## src/rtl/maze_level_renderer_if.sv

```systemverilog
// maze_level_renderer_if: level-load request handshake and level ROM bus
interface maze_level_renderer_if #(
    parameter int COORD_W = 10,
    parameter int ADDR_W = 6,
    parameter int LVL_W = 2
);
    logic [LVL_W-1:0] level_sel;
    logic level_req;
    logic load_busy;
    logic [ADDR_W-1:0] rom_addr;
    logic [4*COORD_W:0] rom_data;
    modport master(output level_sel, level_req, rom_data, input load_busy, rom_addr);
    modport slave(input level_sel, level_req, rom_data, output load_busy, rom_addr);
endinterface

```

## src/rtl/maze_level_renderer.sv

```systemverilog
// maze_level_renderer: ROM-loaded wall/goal rectangle renderer with cursor collision flags
module maze_level_renderer #(
    parameter int NUM_BARS = 12,
    parameter int NUM_LEVELS = 4,
    parameter int COORD_W = 10,
    parameter int ADDR_W = 6,
    parameter logic [2:0] WALL_RGB = 3'b011,
    parameter logic [2:0] GOAL_RGB = 3'b001
) (
    input  logic clk,
    input  logic reset,
    maze_level_renderer_if.slave lvl,
    input  logic video_on,
    input  logic [COORD_W-1:0] pix_x,
    input  logic [COORD_W-1:0] pix_y,
    input  logic frame_start,
    input  logic [COORD_W-1:0] player_x,
    input  logic [COORD_W-1:0] player_y,
    output logic [2:0] graph_rgb,
    output logic graph_on,
    output logic finalbox,
    output logic hit_wall,
    output logic hit_goal
);
    localparam int LVL_W = NUM_LEVELS > 1 ? $clog2(NUM_LEVELS) : 1;
    localparam int CNT_W = $clog2(NUM_BARS + 1);
    typedef enum logic {IDLE, LOAD} state_t;
    state_t state, state_nx;
    logic [CNT_W-1:0] idx, wr_idx;
    logic [LVL_W-1:0] sel_c;
    logic [ADDR_W-1:0] start_addr;
    logic start, busy, clr, same_q, set_ok;
    logic [NUM_BARS-1:0] t_goal, hit, hit_q, goal_q;
    logic [COORD_W-1:0] t_xl [NUM_BARS];
    logic [COORD_W-1:0] t_xr [NUM_BARS];
    logic [COORD_W-1:0] t_yt [NUM_BARS];
    logic [COORD_W-1:0] t_yb [NUM_BARS];
    logic von_q, busy_q, on_q, fin_q;
    logic [COORD_W-1:0] px_q, py_q, plx_q, ply_q;
    logic [2:0] rgb_q;

    assign busy = state == LOAD;
    assign start = state == IDLE && lvl.level_req;
    assign sel_c = lvl.level_sel > LVL_W'(NUM_LEVELS - 1) ? LVL_W'(NUM_LEVELS - 1) : lvl.level_sel;
    assign start_addr = ADDR_W'(int'(sel_c) * NUM_BARS);
    assign wr_idx = idx - 1'b1;
    assign lvl.load_busy = busy;

    always_comb begin
        state_nx = start ? LOAD : (busy && idx == CNT_W'(NUM_BARS)) ? IDLE : state;
    end

    // rom_addr holds on the last address while the final entry is written
    always_ff @(posedge clk or negedge reset)
        if (!reset) begin
            state <= IDLE;
            idx <= '0;
            lvl.rom_addr <= '0;
        end else begin
            state <= state_nx;
            idx <= busy ? idx + 1'b1 : '0;
            if (start)
                lvl.rom_addr <= start_addr;
            else if (busy && idx < CNT_W'(NUM_BARS - 1))
                lvl.rom_addr <= lvl.rom_addr + 1'b1;
        end

    always_ff @(posedge clk or negedge reset)
        if (!reset) begin
            t_goal <= '0;
            for (int b = 0; b < NUM_BARS; b++) begin
                t_xl[b] <= '1;
                t_xr[b] <= '0;
                t_yt[b] <= '0;
                t_yb[b] <= '0;
            end
        end else if (busy && idx != '0) begin
            {t_goal[wr_idx], t_xl[wr_idx], t_xr[wr_idx], t_yt[wr_idx], t_yb[wr_idx]} <= lvl.rom_data;
        end

    // a disabled entry (xl > xr or yt > yb) can never satisfy both range tests
    for (genvar b = 0; b < NUM_BARS; b++) begin : g_slot
        assign hit[b] = t_xl[b] <= pix_x && pix_x <= t_xr[b] && t_yt[b] <= pix_y && pix_y <= t_yb[b];
    end

    assign same_q = px_q == plx_q && py_q == ply_q;
    assign set_ok = !busy_q && !busy && same_q;
    assign clr = frame_start || start;

    always_ff @(posedge clk or negedge reset)
        if (!reset) begin
            hit_q <= '0;
            goal_q <= '0;
            von_q <= 1'b0;
            busy_q <= 1'b0;
            px_q <= '0;
            py_q <= '0;
            plx_q <= '0;
            ply_q <= '0;
            rgb_q <= 3'b000;
            on_q <= 1'b0;
            fin_q <= 1'b0;
            hit_wall <= 1'b0;
            hit_goal <= 1'b0;
        end else begin
            hit_q <= hit;
            goal_q <= hit & t_goal;
            von_q <= video_on;
            busy_q <= busy;
            px_q <= pix_x;
            py_q <= pix_y;
            plx_q <= player_x;
            ply_q <= player_y;
            rgb_q <= (busy_q || !von_q) ? 3'b000 : |goal_q ? GOAL_RGB : |hit_q ? WALL_RGB : 3'b000;
            on_q <= !busy_q && |hit_q;
            fin_q <= !busy_q && |goal_q;
            hit_wall <= (set_ok && |(hit_q & ~goal_q)) || (hit_wall && !clr);
            hit_goal <= (set_ok && |goal_q) || (hit_goal && !clr);
        end

    assign graph_rgb = busy ? 3'b000 : rgb_q;
    assign graph_on = on_q && !busy;
    assign finalbox = fin_q && !busy;
endmodule

```

## src/flat_wrapper.sv

```systemverilog
// flat-port wrapper written by rule: the top's interface ports become plain ports
module maze_level_renderer_flat 
#(
    parameter int NUM_BARS = 12,
    parameter int NUM_LEVELS = 4,
    parameter int COORD_W = 10,
    parameter int ADDR_W = 6,
    parameter logic [2:0] WALL_RGB = 3'b011,
    parameter logic [2:0] GOAL_RGB = 3'b001
)
  (clk, reset, video_on, pix_x, pix_y, frame_start, player_x, player_y, graph_rgb, graph_on, finalbox, hit_wall, hit_goal, lvl_level_sel, lvl_level_req, lvl_rom_data, lvl_load_busy, lvl_rom_addr);
  maze_level_renderer_if #(.COORD_W(COORD_W), .ADDR_W(ADDR_W)) lvl_i ();
  input  logic clk;
  input  logic reset;
  input  logic video_on;
  input  logic [COORD_W-1:0] pix_x;
  input  logic [COORD_W-1:0] pix_y;
  input  logic frame_start;
  input  logic [COORD_W-1:0] player_x;
  input  logic [COORD_W-1:0] player_y;
  output logic [2:0] graph_rgb;
  output logic graph_on;
  output logic finalbox;
  output logic hit_wall;
  output logic hit_goal;
  input wire logic [$bits(lvl_i.level_sel)-1:0] lvl_level_sel;
  input wire logic [$bits(lvl_i.level_req)-1:0] lvl_level_req;
  input wire logic [$bits(lvl_i.rom_data)-1:0] lvl_rom_data;
  output wire logic [$bits(lvl_i.load_busy)-1:0] lvl_load_busy;
  output wire logic [$bits(lvl_i.rom_addr)-1:0] lvl_rom_addr;
  assign lvl_i.level_sel = lvl_level_sel;
  assign lvl_i.level_req = lvl_level_req;
  assign lvl_i.rom_data = lvl_rom_data;
  assign lvl_load_busy = lvl_i.load_busy;
  assign lvl_rom_addr = lvl_i.rom_addr;
  maze_level_renderer #(.NUM_BARS(NUM_BARS), .NUM_LEVELS(NUM_LEVELS), .COORD_W(COORD_W), .ADDR_W(ADDR_W), .WALL_RGB(WALL_RGB), .GOAL_RGB(GOAL_RGB)) u_core (.clk(clk), .reset(reset), .lvl(lvl_i), .video_on(video_on), .pix_x(pix_x), .pix_y(pix_y), .frame_start(frame_start), .player_x(player_x), .player_y(player_y), .graph_rgb(graph_rgb), .graph_on(graph_on), .finalbox(finalbox), .hit_wall(hit_wall), .hit_goal(hit_goal));
endmodule
```

## config.mk

```make
export PLATFORM = asap7
export DESIGN_NAME = maze_level_renderer_flat
export DESIGN_NICKNAME = d
export VERILOG_FILES = /design/src/rtl/maze_level_renderer_if.sv /design/src/rtl/maze_level_renderer.sv /design/src/flat_wrapper.sv
export SDC_FILE = /design/constraint.sdc
export NUM_CORES = 1
export LEC_CHECK = 0
export BUFFER_PORTS_ARGS = -buffer_cell BUFx2_ASAP7_75t_R
export CAP_MARGIN = 25
export CORE_UTILIZATION = 55
export CORNER = TC
export CTS_CLUSTER_SIZE = 25
export DETAILED_ROUTE_END_ITERATION = 8
export PLACE_DENSITY = 0.74
export SETUP_SLACK_MARGIN = 20.0
export SLEW_MARGIN = 20
export SYNTH_ARGS = -nofsm -noshare
export SYNTH_HDL_FRONTEND = slang
export SYNTH_SLANG_ARGS = --single-unit
```

## constraint.sdc

```tcl
# times in ps, capacitances in fF
create_clock -name clk -period 380 [get_ports clk]
set_input_delay 76 -clock clk [delete_from_list [all_inputs] [get_ports clk]]
set_output_delay 76 -clock clk [all_outputs]
set_load 2 [all_outputs]
```

==> results of run 1 <==
==> power groups by stage <==
stage	registers (mW)	clock network [mW]	logic, mW
after detailed placement	3.97	0	4.59
after global routing	4.01	1.52	4.83
after CTS	3.94	1.47	4.61
after global placement	3.97	0	4.53
after floorplan	3.83	0	4.13
final	3.95	1.46	4.64
==> flip-flops by register name, indices dropped and copies added (netlist names), 10 cells and up <==
signal and count:
u_core.t_xl 120, u_core.t_xr 120, u_core.t_yb 120, u_core.t_yt 120, u_core.goal_q 12, u_core.hit_q 12
u_core.t_goal 12, u_core.plx_q 10, u_core.ply_q 10, u_core.px_q 10, u_core.py_q 10
==> final timing paths <==
check                                                         to  slack [ps]  depth (start not counted)
worst max-delay path                                graph_rgb[1]          37                          4
worst min-delay path            u_core.lvl.load_busy$_DFFE_PN0P_           7                          3
worst max register to register       u_core.t_yt[22]$_DFFE_PN0P_          45                          6
worst min register to register        u_core.goal_q[0]$_DFF_PN0_          53                          1
max in group asynchronous           u_core.t_yb[105]$_DFFE_PN0P_         195                          4
min in group asynchronous              u_core.plx_q[7]$_DFF_PN0_          22                          2
==> through the flow <==
stage	util	instances	hold slack [ps]	worst slack [ps]
2_1_floorplan	-	3904	49.3	53.4
3_3_place_gp	0.599	4182	59.2	1.01
3_5_place_dp	0.599	4182	60.0	-0.604
4_1_cts	0.620	4291	0.945	22.5
5_1_grt	0.620	4294	1.87	24.0
6_report	0.620	4294	7.00	36.7
==> worst reg2reg max path, stage delays in order (launching register included) <==
cell                     delay, ps
DFFASRHQNx1_ASAP7_75t_R         93
INVx1_ASAP7_75t_R               32
NAND2x1_ASAP7_75t_R             31
NOR2x1_ASAP7_75t_R              47
BUFx10_ASAP7_75t_R              51
NOR2x1_ASAP7_75t_R              39
AO21x1_ASAP7_75t_R              20
==> cells in the mapped netlist (17+ instances only) <==
cell type | n | share of area
AND2x2_ASAP7_75t_R | 86 | 0.015
AND3x1_ASAP7_75t_R | 22 | 0.0038
AND4x1_ASAP7_75t_R | 38 | 0.0077
AND5x1_ASAP7_75t_R | 26 | 0.0060
AO21x1_ASAP7_75t_R | 574 | 0.10
AO22x1_ASAP7_75t_R | 66 | 0.017
AOI21x1_ASAP7_75t_R | 19 | 0.0044
BUFx2_ASAP7_75t_R | 214 | 0.031
BUFx3_ASAP7_75t_R | 30 | 0.0052
DFFASRHQNx1_ASAP7_75t_R | 575 | 0.43
INVx1_ASAP7_75t_R | 70 | 0.0061
MAJx2_ASAP7_75t_R | 75 | 0.020
NAND2x1_ASAP7_75t_R | 70 | 0.012
NOR2x1_ASAP7_75t_R | 560 | 0.097
OA211x2_ASAP7_75t_R | 79 | 0.018
OA21x2_ASAP7_75t_R | 42 | 0.0085
OA222x2_ASAP7_75t_R | 22 | 0.0076
OA22x2_ASAP7_75t_R | 51 | 0.015
OAI21x1_ASAP7_75t_R | 21 | 0.0049
OAI22x1_ASAP7_75t_R | 20 | 0.0058
OR2x2_ASAP7_75t_R | 88 | 0.015
OR3x1_ASAP7_75t_R | 52 | 0.0090
OR4x1_ASAP7_75t_R | 48 | 0.0097
OR5x1_ASAP7_75t_R | 32 | 0.0074
XNOR2x1_ASAP7_75t_R | 17 | 0.0059
XNOR2x2_ASAP7_75t_R | 176 | 0.056
XOR2x2_ASAP7_75t_R | 140 | 0.045
==> cells by family (layout without fill, tap and decap cells) <==
kind of cell,after synthesis,after routing,share of synthesized area
AOI/OAI and AO/OA,948,948,0.198
xor gates and xnor gates,334,334,0.107
adders and majority gates,75,75,0.0195
buffers and inverters,341,453,0.0501
DFF,575,575,0.432
other,2,576,0.000174
and+or+nand+nor,1055,1055,0.193
==> area by class of cell <==
cell class | instances | share of cell area
well taps | 278 | 0.0144
inverters | 70 | 0.00545
multi-input cells | 2412 | 0.464
flip-flops and latches | 575 | 0.388
repair buffers | 319 | 0.0561
tie cells | 576 | 0.0448
clock inverters | 8 | 0.00205
clock buffers | 56 | 0.0253
==> per-layer routing <==
layer  routed length [um]  GRT usage  part of all wire
M7                      0          0                 0
M6                      0          0                 0
M5                    191     0.0161             0.017
M4                   1720     0.0305              0.15
M3                   5460      0.257              0.47
M2                   4140      0.338              0.36
==> timing repair <==
item                                   in CTS  in global routing
setup endpoints to repair                   0                  4
setup buffers                               0                  3
endpoints found under the hold margin      32                  0
gates resized for setup                     0                  0
hold buffers                               45                  0
==> layout by cell type, fill, tap and decap left out, types with 79 or more instances in the layout <==
cell type / Yosys / routed
NOR2x1_ASAP7_75t_R: 560 / 560
OA211x2_ASAP7_75t_R: 79 / 79
AND2x2_ASAP7_75t_R: 86 / 86
DFFASRHQNx1_ASAP7_75t_R: 575 / 575
BUFx6f_ASAP7_75t_R: 8 / 79
BUFx3_ASAP7_75t_R: 30 / 86
TIEHIx1_ASAP7_75t_R: 1 / 575
XOR2x2_ASAP7_75t_R: 140 / 140
BUFx2_ASAP7_75t_R: 214 / 148
XNOR2x2_ASAP7_75t_R: 176 / 176
AO21x1_ASAP7_75t_R: 574 / 574
OR2x2_ASAP7_75t_R: 88 / 88
==> summary.md, run 1 <==
| Metric | Value |
|---|---|
| Latest clock arrival within the worst-skew pair | 98 ps |
| RD Place Congestion | around 0.61 |
| First-pass GRT wire length | between 15 and 20 mm |
| Total Die Area | 0.00104 sq mm |
| Pin count of the biggest net entering global routing | 71 |
| Reg clk slew, reported paths | 17 ps |
| Fraction of registers with async set or reset after synthesis | 1.00 |
| Data arrival at the endpoint of the critical path | approximately 270 ps |
| Launch point of the critical path | u_core.lvl.load_busy$_DFFE_PN0P_ |
| Result of the run | completed |
| Share of the clock period used by the worst path after layout | 0.903 |
| Max Clk Rate | roughly 3000 MHz |
| Max H-tree Level | 2 |
| Kind of start point of the critical path | flop |
| Worst IR drop on VDD | roughly 6.2 mV |
| Sequential share of the synthesized area | 0.432 |
| Switching Power | between 3 and 4 mW |
| Number of library cell types mapped by synthesis | 49 |
| Area used by multi-input combinational logic | ~260 sq um |
| Post-route minimum period | between 300 and 400 ps |
| Number of nets still failing antenna checks after routing | 0 |
| Effective utilization at floorplan | 0.556 |
| Power Total | ~10 mW |
| Worst min-delay path category | in -> reg |
| Total negative setup slack | 0 ps |
| Final instance area | ~560 sq um |
| Synthesized cell area | approximately 500 sq um |
| Share of cells above drive strength 1 | 0.291 |
| Length of the first detailed-routing pass in iterations | 4 |
| Number of sinks on the clock net | between 500 and 600 |
| Number of cell rows | about 110 |
| Die W | roughly 32 um |
| Worst-path maximum fanout | 11 |
| Startpoint of the lowest-slack register-to-register path | u_core.idx[1]$_DFF_PN0_ |
| Top cell family by delay on the critical path | buffers and inverters |
| Num CTS Buffers | 35 |
| Crit-path max cell delay | ~76 ps |
| Buffers & Inverters on Critical Path | 3 |
| Clk_skew | about 12 ps |
| Maximum clock path buffer count | 3 |
| Yosys warnings | 1 |
| Placed standard-cell area | between 500 and 600 sq um |
| Headroom to the max-slew limit | 0.401 |
| Net count of the finished layout | between 4000 and 5000 |
| DRT Wirelength | 11.5 mm |
| Max Slew Vio Count | 0 |
| Total via count in the routed design | about 35000 |
| Worst setup path category | reg -> out |
| I/O pin cnt | slightly above 100 |
| Via count of the first global-routing pass | about 30000 |
| Setup repair after global routing missed its margin | false |
| Clock network power share | 0.146 |
| Post-synthesis area per instance | between 0.15 and 0.2 sq um |
| Sequential share of power | 0.393 |
| Slew of the pin with the lowest slew margin | 192 ps |
| Int Power | roughly 6.5 mW |
| Crit-path cells | INVx1 -> BUFx3 -> NOR2x1 -> BUFx2 |
| Startpoint of the worst hold path | lvl_level_req |
| Register bit total from synthesis | roughly 580 |
| Antenna cells | 0 |
| TritonCTS clock tree | done |
| Post-route DRC violation count | 0 |
| Leakage power total | 357 nW |
| Layout overhead on the synthesized area | 11.5% |
| Area of the placeable core | approximately 910 sq um |
| Mean routed wirelength per cell | approximately 2.7 um |
| Count of input and output buffers | 100 |
| Total of endpoints with negative setup slack in the final report | 0 |
| Standard cell with the maximum stage delay on the critical path | DFFASRHQNx1_ASAP7_75t_R |
| Max-cap violations | 0 |
| Post-DR vias/cell | a little over 8 |
| Net Sw Frac | 0.357 |
| Crit end category | output port |
| Detailed router's first-iteration violation count | 923 |
| Number of fillers in the final layout | about 4700 |
| Required time of the worst setup path | about 300 ps |
| GRT overflow | 0 |
| Overall routing resource usage | 0.130 |
| Vert. Die Dim | 32.3 um |
| Commonest register cell after synthesis | DFFASRHQNx1_ASAP7_75t_R |
| Fin. Hold Viols | 0 |
| Ratio of total power to cell area | between 15000 and 20000 mW/mm^2 |
| Gate count of the mapped netlist | between 3000 and 4000 |
| Clock tree root driver cell | BUFx8_ASAP7_75t_R |
| FF+latch area | 218 sq um |
| HPWL reported at the end of detailed placement | 8.02 mm |
| Share of total power in combinational logic | 0.461 |
Note: power is estimated with default switching activity, not from simulation.
==> run 2: changes to the inputs <==
==> constraint.sdc (replaced) <==
# times in ps, capacitances in fF
create_clock -name clk -period 380 [get_ports clk]
set_input_delay 76 -clock clk [delete_from_list [all_inputs] [get_ports clk]]
set_output_delay 76 -clock clk [all_outputs]
set_load 5 [all_outputs]
==> run 2 against run 1 <==
Utilization about the same. Largest power group unchanged. Sequential share of layout area about the same. Cell area about the same.
==> summary.md, run 2 (synthesis results as in run 1) <==
| Metric | Value |
|---|---|
| Latest clock arrival within the worst-skew pair | 100 ps (was 98 ps) |
| Int Power | 6.46 mW (was 6.47 mW) |
| Max-cap violations | 0 (unchanged) |
| Layout overhead on the synthesized area | 11.5% (about the same) |
| Max Slew Vio Count | 0 (unchanged) |
| Antenna cells | 0 (unchanged) |
| Ratio of total power to cell area | 17900 mW/mm^2 (about the same) |
| Total Die Area | 0.00104 sq mm (unchanged) |
| Vert. Die Dim | 32.3 um (unchanged) |
| Net count of the finished layout | 4075 (was 4077) |
| Via count of the first global-routing pass | 29900 (about the same) |
| Worst IR drop on VDD | 6.21 mV (was 6.18 mV) |
| Clock network power share | 0.145 (was 0.146) |
| Total instance count after detailed placement | 4182 (unchanged) |
| RD Place Congestion | 0.605 (unchanged) |
| Result of the run | completed (unchanged) |
| Max Clk Rate | 2960 MHz (was 2910 MHz) |
| Internal reg-to-reg setup slack | 43 ps (was 45 ps) |
| GRT overflow | 0 (unchanged) |
| Clk_skew | 13.7 ps (was 12.2 ps) |
| Detailed router's first-iteration violation count | 904 (was 923) |
| Number of standard cells in the final layout excluding fillers | 4292 (was 4294) |
| Die W | 32.3 um (unchanged) |
| Mean routed wirelength per cell | 2.68 um (about the same) |
| Post-route minimum period | 337 ps (was 343 ps) |
| HPWL reported at the end of detailed placement | 8.02 mm (unchanged) |
| Length of the first detailed-routing pass in iterations | 4 (unchanged) |
| Area of the placeable core | 906 sq um (unchanged) |
| Maximum clock path buffer count | 3 (unchanged) |
| Share of the clock period used by the worst path after layout | 0.888 (was 0.903) |
| Setup repair after global routing missed its margin | false (unchanged) |
| Worst-path maximum fanout | 36 (was 11) |
| Worst setup path category | reg -> reg (was reg -> out) |
| Worst min-delay path category | in -> reg (unchanged) |
| Share of total power in combinational logic | 0.462 (was 0.461) |
| TritonCTS clock tree | done (unchanged) |
| Total negative setup slack | 0 ps (unchanged) |
| Effective utilization at floorplan | 0.556 (unchanged) |
| Max H-tree Level | 2 (unchanged) |
| First-pass GRT wire length | 17.2 mm (about the same) |
| Net Sw Frac | 0.358 (was 0.357) |
| Number of sinks on the clock net | 575 (unchanged) |
| Final instance area | 562 sq um (about the same) |
| Overall routing resource usage | 0.130 (about the same) |
| Most used cells in the layout excluding fill and tap cells | DFFASRHQNx1_ASAP7_75t_R (575), TIEHIx1_ASAP7_75t_R (575), AO21x1_ASAP7_75t_R (574) (unchanged) |
| Post-route DRC violation count | 0 (unchanged) |
| Leakage power total | 356 nW (was 357 nW) |
| I/O pin cnt | 102 (unchanged) |
| DRT Wirelength | 11.5 mm (about the same) |
| Number of nets still failing antenna checks after routing | 0 (unchanged) |
| Placed standard-cell area | 543 sq um (unchanged) |
| Share of cells above drive strength 1 | 0.291 (about the same) |
| Sequential share of power | 0.393 (about the same) |
| Reg clk slew, reported paths | 17 ps (about the same) |
| Crit end category | flop (was output port) |
| Slew of the pin with the lowest slew margin | 196 ps (was 192 ps) |
| Num CTS Buffers | 35 (unchanged) |
| Total of endpoints with negative setup slack in the final report | 0 (unchanged) |
| Count of input and output buffers | 100 (unchanged) |
| Headroom to the max-slew limit | 0.389 (was 0.401) |
| Number of cell rows | 111 (unchanged) |
| Kind of start point of the critical path | flop (unchanged) |
| Required time of the worst setup path | 452 ps (was 304 ps) |
| Total via count in the routed design | 34600 (was 34700) |
| Fin. Hold Viols | 0 (unchanged) |
| Switching Power | 3.60 mW (was 3.59 mW) |
| Data arrival at the endpoint of the critical path | 409 ps (was 267 ps) |
| Pin count of the biggest net entering global routing | 71 (unchanged) |
| Post-DR vias/cell | 8.06 (was 8.08) |
| Utilization after layout | 0.620 (about the same) |
| Clock tree root driver cell | BUFx8_ASAP7_75t_R (unchanged) |
run 2: changes by cell type in the layout (fill, tap and decap cells not counted):
cell	change
BUFx3_ASAP7_75t_R	-2
run 2: repair_timing:
| item | 4_1_cts | 5_1_grt |
|---|---|---|
| hold endpoints to repair | 32 | 0 |
| hold buffers | 45 | 0 |
| endpoints found under the setup margin | 4 | 0 |
| setup buffers | 1 | 0 |
| resized for setup | 0 | 0 |
run 2: final cells by class:
class,count,area (sq um)
Tie cell,576,25.2
Clock buffer,56,14.2
Multi-Input combinational cell,2412,261
Tap cell,278,8.11
Sequential cell,575,218
Timing Repair Buffer,317,31.4
Inverter,70,3.06
Clock inverter,8,1.15
Fill cell,4657,344
run 2: worst paths after layout:
kind                                              startpoint  cells past startpoint                               end
worst max-delay path                 u_core.idx[1]$_DFF_PN0_                      6       u_core.t_yt[22]$_DFFE_PN0P_
worst min-delay path                           lvl_level_req                      3  u_core.lvl.load_busy$_DFFE_PN0P_
worst max register to register       u_core.idx[1]$_DFF_PN0_                      6       u_core.t_yt[22]$_DFFE_PN0P_
min in group asynchronous                              reset                      2         u_core.plx_q[7]$_DFF_PN0_
worst min register to register  u_core.t_goal[0]$_DFFE_PN0P_                      1        u_core.goal_q[0]$_DFF_PN0_
max in group asynchronous                              reset                      4      u_core.t_yb[105]$_DFFE_PN0P_
run 2: power by group through the flow:
stage          clock network, mW  registers, mW  logic, mW
3_3_place_gp                   0           3.97       4.55
3_5_place_dp                   0           3.97       4.60
6_report                    1.46           3.95       4.65
5_1_grt                     1.52           4.01       4.84
4_1_cts                     1.47           3.94       4.63
2_1_floorplan                  0           3.83       4.14
run 2: worst max-delay path, cell delays in order, from the launching register on:
cell                     delay (ps)
DFFASRHQNx1_ASAP7_75t_R          93
INVx1_ASAP7_75t_R                31
NAND2x1_ASAP7_75t_R              31
NOR2x1_ASAP7_75t_R               47
BUFx10_ASAP7_75t_R               48
NOR2x1_ASAP7_75t_R               20
AO21x1_ASAP7_75t_R               20
run 2: through the flow:
step	total power [mW]	hold slack, ps	setup WS [ps]
floorplan	7.97	49.3	53.4
global placement	8.52	59.2	1.01
detailed placement	8.57	60.0	-0.604
CTS	10.0	0.945	41.8
global route	10.4	1.87	32.0
finish	10.1	6.80	42.5
run 2: layer usage:
layer	up-vias	part of all wire	GRT usage	wire, um
M1	12200	-	-	-
M2	19700	0.36	0.338	4130
M3	2503	0.47	0.257	5450
M4	139	0.15	0.0305	1720
M5	4	0.017	0.0161	190
M6	0	0.000087	0	1
M7	-	0	0	0
==> run 3: changes to the inputs <==
--- a/config.mk
+++ b/config.mk
@@ -5,7 +5,7 @@
 export SDC_FILE = /design/constraint.sdc
 export NUM_CORES = 1
 export LEC_CHECK = 0
-export BUFFER_PORTS_ARGS = -buffer_cell BUFx2_ASAP7_75t_R
+export BUFFER_PORTS_ARGS = -buffer_cell BUFx4_ASAP7_75t_R
 export CAP_MARGIN = 25
 export CORE_UTILIZATION = 55
 export CORNER = TC
==> run 3 against run 2 <==
Clock skew decreased by 4.1 ps. Setup slack got worse by 6.9 ps. Non-clock buffer count decreased by 4. Cell count decreased by 0.16%. Power decreased by 0.47%. Maximum frequency decreased by 2.0%. Register-to-register slack got worse by 5 ps. Critical endpoint is now graph_rgb[0]. Largest power group unchanged.
==> summary.md, run 3 (synthesis results as in run 1) <==
| Metric | Value |
|---|---|
| Num CTS Buffers | 35 (unchanged) |
| Slew of the pin with the lowest slew margin | 279 ps (was 196 ps) |
| Most used cells in the layout excluding fill and tap cells | DFFASRHQNx1_ASAP7_75t_R (575), TIEHIx1_ASAP7_75t_R (575), AO21x1_ASAP7_75t_R (574) (unchanged) |
| Post-cts sizing count | 0 (unchanged) |
| Vert. Die Dim | 32.3 um (unchanged) |
| Int Power | 6.42 mW (was 6.46 mW) |
| Kind of start point of the critical path | flop (unchanged) |
| Placed standard-cell area | 545 sq um (was 543 sq um) |
| Post-DR vias/cell | 8.08 (was 8.06) |
| Count of input and output buffers | 100 (unchanged) |
| Clock network power share | 0.139 (was 0.145) |
| Startpoint of the lowest-slack register-to-register path | u_core.lvl.load_busy$_DFFE_PN0P_ (was u_core.idx[1]$_DFF_PN0_) |
| Result of the run | completed (unchanged) |
| Area of the placeable core | 906 sq um (unchanged) |
| Share of the clock period used by the worst path after layout | 0.906 (was 0.888) |
| Worst min-delay path category | in -> reg (unchanged) |
| Post-route minimum period | 344 ps (was 337 ps) |
| Required time of the worst setup path | 304 ps (was 452 ps) |
| Switching Power | 3.60 mW (about the same) |
| Post-route DRC violation count | 0 (unchanged) |
| Max Clk Rate | 2900 MHz (was 2960 MHz) |
| Clk_skew | 9.69 ps (was 13.7 ps) |
| Total Die Area | 0.00104 sq mm (unchanged) |
| Latest clock arrival within the worst-skew pair | 96 ps (was 100 ps) |
| Share of total power in combinational logic | 0.466 (was 0.462) |
| Net count of the finished layout | 4071 (was 4075) |
| Max Slew Vio Count | 0 (unchanged) |
| Leakage power total | 359 nW (was 356 nW) |
| GRT overflow | 0 (unchanged) |
| Max H-tree Level | 2 (unchanged) |
| Effective utilization at floorplan | 0.556 (unchanged) |
| RD Place Congestion | 0.621 (was 0.605) |
| Worst setup path category | reg -> out (was reg -> reg) |
| Pin count of the biggest net entering global routing | 88 (was 71) |
| Reg clk slew, reported paths | 16 ps (was 17 ps) |
| Total of endpoints with negative setup slack in the final report | 0 (unchanged) |
| Net Sw Frac | 0.359 (was 0.358) |
| Length of the first detailed-routing pass in iterations | 4 (unchanged) |
| Setup repair after global routing missed its margin | false (unchanged) |
| Die W | 32.3 um (unchanged) |
| DRT Wirelength | 11.5 mm (about the same) |
| Share of cells above drive strength 1 | 0.289 (was 0.291) |
| Startpoint of the worst hold path | pix_y[0] (was lvl_level_req) |
| Overall routing resource usage | 0.130 (about the same) |
| Total via count in the routed design | 34600 (about the same) |
| Detailed router's first-iteration violation count | 1085 (was 904) |
| M3 WL | 5.36 mm (was 5.45 mm) |
| Final instance area | 563 sq um (was 562 sq um) |
| Layout overhead on the synthesized area | 11.7% (was 11.5%) |
| Data arrival at the endpoint of the critical path | 268 ps (was 409 ps) |
| Headroom to the max-slew limit | 0.129 (was 0.389) |
| Via count of the first global-routing pass | 29300 (was 29900) |
| Number of cell rows | 111 (unchanged) |
| Amount of wire on M4 after detailed routing | 1.68 mm (was 1.72 mm) |
| Number of sinks on the clock net | 575 (unchanged) |
| M2 wire length | 4.20 mm (was 4.13 mm) |
| Cell count of the worst reg-to-reg path | 7 (was 6) |
| Worst IR drop on VDD | 5.60 mV (was 6.21 mV) |
| Sequential share of power | 0.394 (was 0.393) |
| First-pass GRT wire length | 17.1 mm (was 17.2 mm) |
| Ratio of total power to cell area | 17800 mW/mm^2 (was 17900 mW/mm^2) |
| Antenna cells | 0 (unchanged) |
| Clock tree root driver cell | BUFx8_ASAP7_75t_R (unchanged) |
| Launch point of the critical path | u_core.lvl.load_busy$_DFFE_PN0P_ (was u_core.idx[1]$_DFF_PN0_) |
| HPWL reported at the end of detailed placement | 7.91 mm (was 8.02 mm) |
| I/O pin cnt | 102 (unchanged) |
| Worst-path maximum fanout | 9 (was 36) |
| Worst hold path stage count | 1 (was 3) |
| Fin. Hold Viols | 0 (unchanged) |
| Total negative setup slack | 0 ps (unchanged) |
| Crit end category | output port (was flop) |
| Power Total | 10.0 mW (was 10.1 mW) |
| Maximum clock path buffer count | 3 (unchanged) |
| Number of nets still failing antenna checks after routing | 0 (unchanged) |
| TritonCTS clock tree | done (unchanged) |
| Mean routed wirelength per cell | 2.68 um (about the same) |
| Max-cap violations | 0 (unchanged) |
==> run 3: cell types whose count changed in the layout (fill, tap and decap cells not counted), sizes merged <==
cell | before | now
INV | 77 | 78
CKINVDC | 1 | 2
BUF | 373 | 364
==> run 3: power groups by stage <==
stage	logic [mW]	clock network, mW	registers [mW]
after floorplan	4.14	0	3.83
after global placement	4.56	0	3.97
after detailed placement	4.61	0	3.97
after CTS	4.65	1.40	3.94
after global routing	4.86	1.46	4.01
final	4.67	1.40	3.95
==> run 3: final timing paths <==
check | endpoint | slack (ps)
worst max-delay path | graph_rgb[0] | 36
worst min-delay path | u_core.py_q[0]$_DFF_PN0_ | 8
worst max register to register | u_core.t_xl[82]$_DFFE_PN1P_ | 38
worst min register to register | u_core.goal_q[10]$_DFF_PN0_ | 54
max in group asynchronous | u_core.t_xl[84]$_DFFE_PN1P_ | 195
min in group asynchronous | u_core.t_xl[20]$_DFFE_PN1P_ | 23
==> run 3: what timing repair did <==
action,4_1_cts,5_1_grt
setup endpoints to repair,5,0
hold buffers,49,0
setup buffers,1,0
hold endpoints to repair,45,0
==> run 3: metal layers <==
metal | track usage | part of all wire
M6 | 0 | 0.0010
M7 | 0 | 0
M4 | 0.0293 | 0.15
M3 | 0.249 | 0.47
M2 | 0.344 | 0.37
M5 | 0.0179 | 0.018
==> run 3: through the flow <==
stage | utilization | hold WS, ps | setup WS [ps] | cells
finish | 0.621 | 8.20 | 35.6 | 4285
global route | 0.621 | 0.871 | 23.5 | 4285
CTS | 0.621 | 0.370 | 30.8 | 4285
detailed placement | 0.601 | 61.0 | 9.85 | 4174
global placement | 0.601 | 61.0 | 9.49 | 4174
floorplan | - | 49.3 | 53.4 | 3904
==> run 3: worst max-delay path: stages, from the launching register on <==
cell and delay [ps]:
DFFASRHQNx1_ASAP7_75t_R 65, INVx1_ASAP7_75t_R 25, BUFx3_ASAP7_75t_R 32, NOR2x1_ASAP7_75t_R 15, BUFx4_ASAP7_75t_R 32
==> run 3: final cells by class <==
class / count / area [sq um]
Inverter: 70 / 3.06
Clock buffer: 51 / 13.0
Sequential cell: 575 / 218
Multi-Input combinational cell: 2412 / 261
Clock inverter: 10 / 1.47
Tap cell: 278 / 8.11
Tie cell: 576 / 25.2
Fill cell: 4663 / 343
Timing Repair Buffer: 313 / 33.4
